File: src/rtl/load_store_unit.sv
// Multi-cycle load/store unit: issues a req/ack data-bus transaction for the core's loads and stores.
// Optional LSU_MISALIGN_CHECK_EN: misaligned half/word accesses skip the bus and pulse misalign.
module load_store_unit #(
  parameter int ADDR_W = 32
) (
  input  logic              clk,
  input  logic              reset,
  input  logic              mem_read,
  input  logic              mem_write,
  input  logic [2:0]        funct3,
  input  logic [ADDR_W-1:0] alu_result,
  input  logic [31:0]       store_data,
  output logic [31:0]       load_data,
  output logic              load_valid,
  output logic              stall,
  output logic              misalign,
  output logic              dbus_req,
  output logic              dbus_we,
  output logic [ADDR_W-1:0] dbus_addr,
  output logic [31:0]       dbus_wdata,
  output logic [3:0]        dbus_wstrb,
  input  logic              dbus_ack,
  input  logic [31:0]       dbus_rdata,
  output logic [1:0]        fsm_state
);

  // Handshake: dbus_req rises on REQ entry and holds, with all bus outputs stable,
  // through the cycle in which dbus_ack is sampled high; dbus_ack is ignored outside REQ.
  typedef enum logic [1:0] {IDLE = 2'd0, REQ = 2'd1, DONE = 2'd2} state_t;

  state_t      state;
  logic [1:0]  addr_lo_q;
  logic [2:0]  f3_q;
  logic        write_q;
  logic        access;
  logic        skip_req;
  logic [3:0]  strb_next;
  logic [31:0] wdata_next;
  logic [7:0]  byte_sel;
  logic [15:0] half_sel;
  logic [31:0] ext_data;

  assign access    = mem_read | mem_write;
  assign stall     = ((state == IDLE) && access) || (state == REQ);
  assign fsm_state = state;

  always_comb begin
    strb_next  = 4'b0000;
    wdata_next = store_data;
    if (funct3[1]) begin
      strb_next  = 4'b1111;
      wdata_next = store_data;
    end else if (funct3[0]) begin
      strb_next  = 4'b0011 << {alu_result[1], 1'b0};
      wdata_next = {2{store_data[15:0]}};
    end else begin
      strb_next  = 4'b0001 << alu_result[1:0];
      wdata_next = {4{store_data[7:0]}};
    end
    if (!mem_write) strb_next = 4'b0000;
  end

  // Lane select and extension of the returned word, using the latched address/funct3.
  always_comb begin
    byte_sel = 8'h00;
    case (addr_lo_q)
      2'd0:    byte_sel = dbus_rdata[7:0];
      2'd1:    byte_sel = dbus_rdata[15:8];
      2'd2:    byte_sel = dbus_rdata[23:16];
      default: byte_sel = dbus_rdata[31:24];
    endcase
    half_sel = addr_lo_q[1] ? dbus_rdata[31:16] : dbus_rdata[15:0];
    if (f3_q[1])
      ext_data = dbus_rdata;
    else if (f3_q[0])
      ext_data = f3_q[2] ? {16'h0000, half_sel} : {{16{half_sel[15]}}, half_sel};
    else
      ext_data = f3_q[2] ? {24'h000000, byte_sel} : {{24{byte_sel[7]}}, byte_sel};
  end

`ifdef LSU_MISALIGN_CHECK_EN
  assign skip_req = funct3[1] ? (alu_result[1:0] != 2'b00) : (funct3[0] & alu_result[0]);

  always_ff @(posedge clk or negedge reset) begin
    if (!reset) misalign <= 1'b0;
    else        misalign <= (state == IDLE) && access && skip_req;
  end
`else
  assign skip_req = 1'b0;
  assign misalign = 1'b0;
`endif

  always_ff @(posedge clk or negedge reset) begin
    if (!reset) begin
      state      <= IDLE;
      addr_lo_q  <= 2'b00;
      f3_q       <= 3'b000;
      write_q    <= 1'b0;
      load_data  <= 32'h0;
      load_valid <= 1'b0;
      dbus_req   <= 1'b0;
      dbus_we    <= 1'b0;
      dbus_addr  <= '0;
      dbus_wdata <= 32'h0;
      dbus_wstrb <= 4'b0000;
    end else begin
      load_valid <= 1'b0;
      case (state)
        IDLE: begin
          if (access) begin
            addr_lo_q <= alu_result[1:0];
            f3_q      <= funct3;
            write_q   <= mem_write;
            if (skip_req) begin
              state <= DONE;
            end else begin
              state      <= REQ;
              dbus_req   <= 1'b1;
              dbus_we    <= mem_write;
              dbus_addr  <= {alu_result[ADDR_W-1:2], 2'b00};
              dbus_wdata <= wdata_next;
              dbus_wstrb <= strb_next;
            end
          end
        end
        REQ: begin
          if (dbus_ack) begin
            state      <= DONE;
            dbus_req   <= 1'b0;
            dbus_we    <= 1'b0;
            dbus_wstrb <= 4'b0000;
            if (!write_q) begin
              load_data  <= ext_data;
              load_valid <= 1'b1;
            end
          end
        end
        DONE:    state <= IDLE;
        default: state <= IDLE;
      endcase
    end
  end

endmodule

File: config.mk
export PLATFORM = asap7
export DESIGN_NAME = load_store_unit
export DESIGN_NICKNAME = d
export VERILOG_FILES = /design/src/rtl/load_store_unit.sv
export SDC_FILE = /design/constraint.sdc
export NUM_CORES = 1
export LEC_CHECK = 0
export BUFFER_PORTS_ARGS = -buffer_cell BUFx2_ASAP7_75t_R
export CORE_MARGIN = 1
export CORE_UTILIZATION = 40
export CORNER = TC
export CTS_CLUSTER_DIAMETER = 25
export DETAILED_ROUTE_END_ITERATION = 16
export PLACE_DENSITY = 0.66
export SLEW_MARGIN = 10
export SYNTH_ARGS = -nofsm -noshare
export SYNTH_HDL_FRONTEND = slang
export SYNTH_SLANG_ARGS = --single-unit
File: constraint.sdc
# times in ps, capacitances in fF
create_clock -name clk -period 649 [get_ports clk]
set_clock_uncertainty 15 [all_clocks]
set_input_delay 129.8 -clock clk [delete_from_list [all_inputs] [get_ports clk]]
set_output_delay 129.8 -clock clk [all_outputs]
set_load 2 [all_outputs]
==> reports/metrics.yaml, run 1 <==
die:
  boundaryPins: 211
  initial_core_util_pct: 40.6
  dieArea_um2: 270
  die_w_um: 16.4
  die_h_um: 16.4
  core_area_um2: 206
  num_rows: 53
min_path:
  holdCritPathClass: "reg2reg"
  min_path_cells: 1
  hold_start: "load_data[0]"
  whs_endpoint: "load_data[0]"
clock_tree:
  cts_root_buf: "BUFx4"
  htreeDepth: 3
  cts_resized: 0
  cts_buffer_depth: 2
  postCtsSetupBuffers: 0
  cts_sinks: 109
  clock_latency_ps: 66
  holdBufCountCts: 0
  clk_transition_reported_paths_ps: 31
  cts_made_buffers: 9
  cts_tree: "built"
yosys:
  async_flop_share_pct: 100
  synth-seq-cells: 109
  syn_area_um2: 83.4
  yosys.area.top_type_share_pct: 49.5
  ys_seq_area_share_pct: 49.5
  synth_comb_area_leader: "compound AO/OA/AOI/OAI gates"
  synth-compound-area-share_pct: 20.7
  yosys_most_used_dff: "DFFASRHQNx1"
  synth-simple-area-share_pct: 19.3
  synth.largest_area_cell: "DFFASRHQNx1"
  synthXorXnorAreaFrac_pct: 0
  avgSynthCellArea_um2: 0.134
  synthTopCellsByArea: "DFFASRHQNx1 (50%), AO21x1 (7.4%), INVx1 (6.2%)"
  synth_fa_ha_area_share_pct: 0
  synthDistinctLibCells: 26
  synth_warnings: 1
  syn_inst: 622
critical_path:
  critPathKind: "reg2reg"
  r2r_start: "fsm_state[0]"
  crit_fanout: 54
  worst_ep_required_time_ps: 684
  endpoint_kind: "register"
  startpoint_type: "register"
  arrival_ps: 440
  worstReg2RegEnd: "load_data[24]"
  r2r_cells: 7
  regToRegSetupSlack_ps: 244
route:
  drt-pass1-iter-count: 4
  wl_m4_um: 280
  via_count: 6365
  m3WireLength_um: 831
  dr.first_iter.drc_count: 128
  ant_nets: 0
  wl_per_cell_um: 1.90
  finalWirelength_mm: 1.94
  wl_m2_um: 725
  vias_per_cell: 6.22
  drc: 0
placement:
  dp.cells: 1008
  dp.final_hpwl_mm: 1.44
  gp_congestion: 0.563
  port_buffers: 207
final_layout:
  layout.nets: 1017
  diodes: 0
  drive_above_1_share_pct: 40.2
  final_util_pct: 51.2
  syn2layout_area_growth_pct: 26.1
  final_cell_count_no_fill: 1023
  fillers: 1172
timing:
  finalSetupTns_ps: 0
  drv_slew: 0
  final.period_utilization_pct: 62.4
  hold_viol_final: 0
  tightestPinTransition_ps: 230
  period_needed_ps: 405
  slew-limit-headroom_pct: 28.0
  finalSetupViolCount: 0
  rsz0062_at_grt: "false"
  max_freq_mhz: 2470
pwr:
  ir_drop_uv: 2080
  power_density_nw_per_um2: 9870
  p_leak_uw: 0.0695
run_status:
  outcome: "finished, final reports clean"
grt:
  grt-ovfl-total: 0
  grt_pass1_wl_mm: 3.00
  grt_pass1_vias: 6005
  grt_use_total_pct: 8.76
  grt_max_degree: 76
flow_run:
  cap_violations: 0
-- registers in the layout, indices dropped and copies added (netlist names) --
name	cells
load_valid	1
load_data	32
dbus_addr	30
dbus_wstrb	4
dbus_wdata	32
addr_lo_q	2
dbus_we	1
dbus_req	1
fsm_state	2
write_q	1
f3_q	3
-- metrics by stage --
step / hold slack, ps / worst slack (ps) / total power, µW / instance area [µm²]
floorplan: 40.0 / 316 / 795 / 88.2
global placement: 42.0 / 206 / 941 / 104
detailed placement: 42.7 / 203 / 944 / 104
CTS: 41.7 / 245 / 1040 / 105
global route: 43.0 / 234 / 1080 / 105
finish: 41.1 / 244 / 1040 / 105
-- how the worst max path moves through the flow --
stage / from / endpoint / cells past startpoint
floorplan: dbus_ack / load_data[16] / 8
global placement: dbus_ack / load_data[21] / 7
detailed placement: dbus_ack / load_data[23] / 7
CTS: addr_lo_q[1] / load_data[23] / 5
global route: addr_lo_q[1] / load_data[24] / 5
finish: fsm_state[0] / load_data[24] / 7
-- where the power goes --
group          switching [µW]  internal [µW]  total (µW)
Combinational             280            259         539
Sequential               58.7            336         395
Clock                    64.8           39.3         104
-- layer usage --
layer	share of wire [%]	GRT usage, %	up-vias
M5	5.5	3.16	0
M3	43	15.3	412
M1	-	-	2441
M7	0	0	-
M6	0	0	0
M4	14	5.24	101
M2	37	20.0	3411
-- critical path, cell delays in order (launching register included) --
cell	delay, ps
DFFASRHQNx1	85
INVx3	16
AND3x1	45
NAND2x2	37
INVx4	58
AND3x1	37
OA21x2	48
OR3x2	28
-- cell families (layout without fill, tap and decap cells) --
| group | count (synthesis) | in the layout |
|---|---|---|
| and+or+nand+nor | 181 | 181 |
| DFF | 109 | 109 |
| buffers and inverters | 162 | 347 |
| other | 2 | 112 |
| AOI/OAI and AO/OA | 168 | 168 |
-- cells in the final DEF (no fill, tap or decap), types with 6 or more instances in the layout --
master and instances:
AND2x2 57, AND3x1 22, AO21x1 71, AO32x1 6
AOI21x1 23, BUFx2 207, BUFx4 9, DFFASRHQNx1 109
INVx1 119, NAND2x1 32, NOR2x1 27, OA211x2 28
OA21x2 29, OR2x2 12, OR3x1 19, OR3x2 10
TIEHIx1 109
-- synthesized netlist by cell type, types with 3 or more instances --
cell type	instances
OA21x2	29
OAI21x1	4
OAI22x1	3
AND2x2	57
INVx1	119
DFFASRHQNx1	109
BUFx6f	3
OA22x2	4
NOR2x1	27
OR2x2	12
AND3x1	22
AO21x1	71
NAND2x1	32
OR3x2	10
AOI21x1	23
BUFx2	37
OR3x1	19
OA211x2	28
AO32x1	6
-- area by class of cell --
type | count | area, µm² | share of cell area (%)
Clock buffer | 12 | 1.34 | 1.28
Clock inverter | 3 | 0.248 | 0.236
Inverter | 121 | 5.37 | 5.10
Multi-Input combinational cell | 349 | 33.4 | 31.8
Sequential cell | 109 | 41.3 | 39.3
Tap cell | 106 | 3.09 | 2.94
Tie cell | 112 | 4.90 | 4.66
Timing Repair Buffer | 211 | 15.5 | 14.7
(Power assumes the default switching activity.)
==> run 2: changes to the inputs <==
--- a/config.mk
+++ b/config.mk
@@ -11,7 +11,7 @@
 export CORNER = TC
 export CTS_CLUSTER_DIAMETER = 25
 export DETAILED_ROUTE_END_ITERATION = 16
-export PLACE_DENSITY = 0.66
+export PLACE_DENSITY = 0.68
 export SLEW_MARGIN = 10
 export SYNTH_ARGS = -nofsm -noshare
 export SYNTH_HDL_FRONTEND = slang
==> constraint.sdc (replaced) <==
# times in ps, capacitances in fF
create_clock -name clk -period 330 [get_ports clk]
set_clock_uncertainty 15 [all_clocks]
set_input_delay 66 -clock clk [delete_from_list [all_inputs] [get_ports clk]]
set_output_delay 66 -clock clk [all_outputs]
set_load 2 [all_outputs]
==> reports/metrics.yaml, run 2 (synthesized netlist as in run 1, its figures left out) <==
run_status:
  outcome: "finished, final reports clean"
critical_path:
  crit_fanout: 46
  crit_path_end: "load_data[7]"
  critPathKind: "reg2reg"
  worst_ep_required_time_ps: 366
  r2r_start: "fsm_state[0]"
  arrival_ps: 353
  worstReg2RegEnd: "load_data[7]"
  regToRegSetupSlack_ps: 13
  startpoint_type: "register"
  endpoint_kind: "register"
  r2r_cells: 8
  startpoint: "fsm_state[0]"
grt:
  grt_pass1_vias: 6098
  grt_pass1_wl_mm: 3.04
  grt_max_degree: 49
  grt_use_total_pct: 8.85
  grt-ovfl-total: 0
timing:
  max_freq_mhz: 3150
  hold_viol_final: 0
  tightestPinTransition_ps: 105
  slew-limit-headroom_pct: 67.1
  finalSetupTns_ps: 0
  period_needed_ps: 317
  fin_ws_ps: 12.9
  final.period_utilization_pct: 96.1
  rsz0062_at_grt: "false"
  finalSetupViolCount: 0
  drv_slew: 0
placement:
  pre_cts_ws_ps: 29.3
  gp_congestion: 0.579
  dp.final_hpwl_mm: 1.52
  dp.cells: 1023
  port_buffers: 207
final_layout:
  layout_commonest_cell: "BUFx2"
  seq_area_um2: 41.3
  fillers: 1150
  layout.nets: 1037
  multi_input_area_um2: 33.4
  layout_common_cells: "BUFx2 (212), INVx1 (119), DFFASRHQNx1 (109), TIEHIx1 (109), AO21x1 (71)"
  syn2layout_area_growth_pct: 29.3
  diodes: 0
  reg.largest.list: "dbus_wdata x32, load_data x32, dbus_addr x30"
  final_cell_count_no_fill: 1044
  drive_above_1_share_pct: 41.6
min_path:
  holdCritPathClass: "in2reg"
route:
  dr.first_iter.drc_count: 117
  ant_nets: 0
  drc: 0
  via_count: 6569
  drt-pass1-iter-count: 4
  finalWirelength_mm: 1.99
  wl_per_cell_um: 1.90
  vias_per_cell: 6.29
die:
  dieArea_um2: 270
  die_h_um: 16.4
  num_rows: 53
  die_w_um: 16.4
  initial_core_util_pct: 40.6
  core_area_um2: 206
  boundaryPins: 211
clock_tree:
  clk_transition_reported_paths_ps: 34
  cts_tree: "built"
  cts_made_buffers: 9
  htreeDepth: 3
  clock_latency_ps: 69
  cts_sinks: 109
  cts_resized: 0
  cts_root_buf: "BUFx4"
  cts_buffer_depth: 2
flow_run:
  cap_violations: 0
pwr:
  power_density_nw_per_um2: 19500
  p_leak_uw: 0.0736
  ir_drop_uv: 4930
[run 2: worst min path at each step]
stage / start / to / slack (ps) / cells after the start
2_1_floorplan: reset / addr_lo_q[0] / 30 / 0
3_3_place_gp: load_data[4] / load_data[4] / 42 / 1
3_5_place_dp: load_data[4] / load_data[4] / 42 / 1
4_1_cts: dbus_rdata[2] / load_data[2] / 2 / 3
5_1_grt: dbus_rdata[2] / load_data[2] / 1 / 3
6_report: dbus_rdata[2] / load_data[2] / 5 / 3
[run 2: final cells by class]
type / count / share of cell area (%)
clock buffer: 13 / 1.49
tie: 112 / 4.54
multi-input combinational: 349 / 31.0
sequential: 109 / 38.3
inverter: 121 / 4.98
tap: 106 / 2.87
clock inverter: 3 / 0.270
timing repair buffer: 231 / 16.5
[run 2: worst max-delay path, stage by stage (launching register included)]
cell         delay [ps]
DFFASRHQNx1          75
INVx3                14
AND3x1               44
NAND2x2              19
INVx4                18
BUFx24               32
OA21x2               30
OA21x2               21
AO21x1               15
[run 2: stage by stage]
step	util, %	hold slack [ps]	cell area (µm²)	power, µW
4_1_cts	52.5	1.92	108	2110
5_1_grt	52.5	1.20	108	2180
3_5_place_dp	51.4	42.4	106	1890
3_3_place_gp	51.4	42.0	106	1880
6_report	52.5	4.93	108	2100
2_1_floorplan	-	29.8	88.2	1560
[run 2: power breakdown]
group	internal [µW]	switching (µW)
clock network	95.6	133
registers	661	94.6
logic	536	579
[run 2: repair_timing]
item | in CTS | in global routing
hold endpoints to repair | 33 | 0
setup buffers | 0 | 0
endpoints found under the setup margin | 0 | 0
hold buffers | 5 | 0
[run 2: metal layers]
metal | GRT usage, % | vias to the layer above | wire length, µm
M5 | 3.20 | 2 | 98
M7 | 0 | - | 0
M6 | 0 | 0 | 0
M2 | 20.1 | 3492 | 698
M1 | - | 2482 | -
M4 | 4.87 | 106 | 322
M3 | 15.9 | 487 | 866
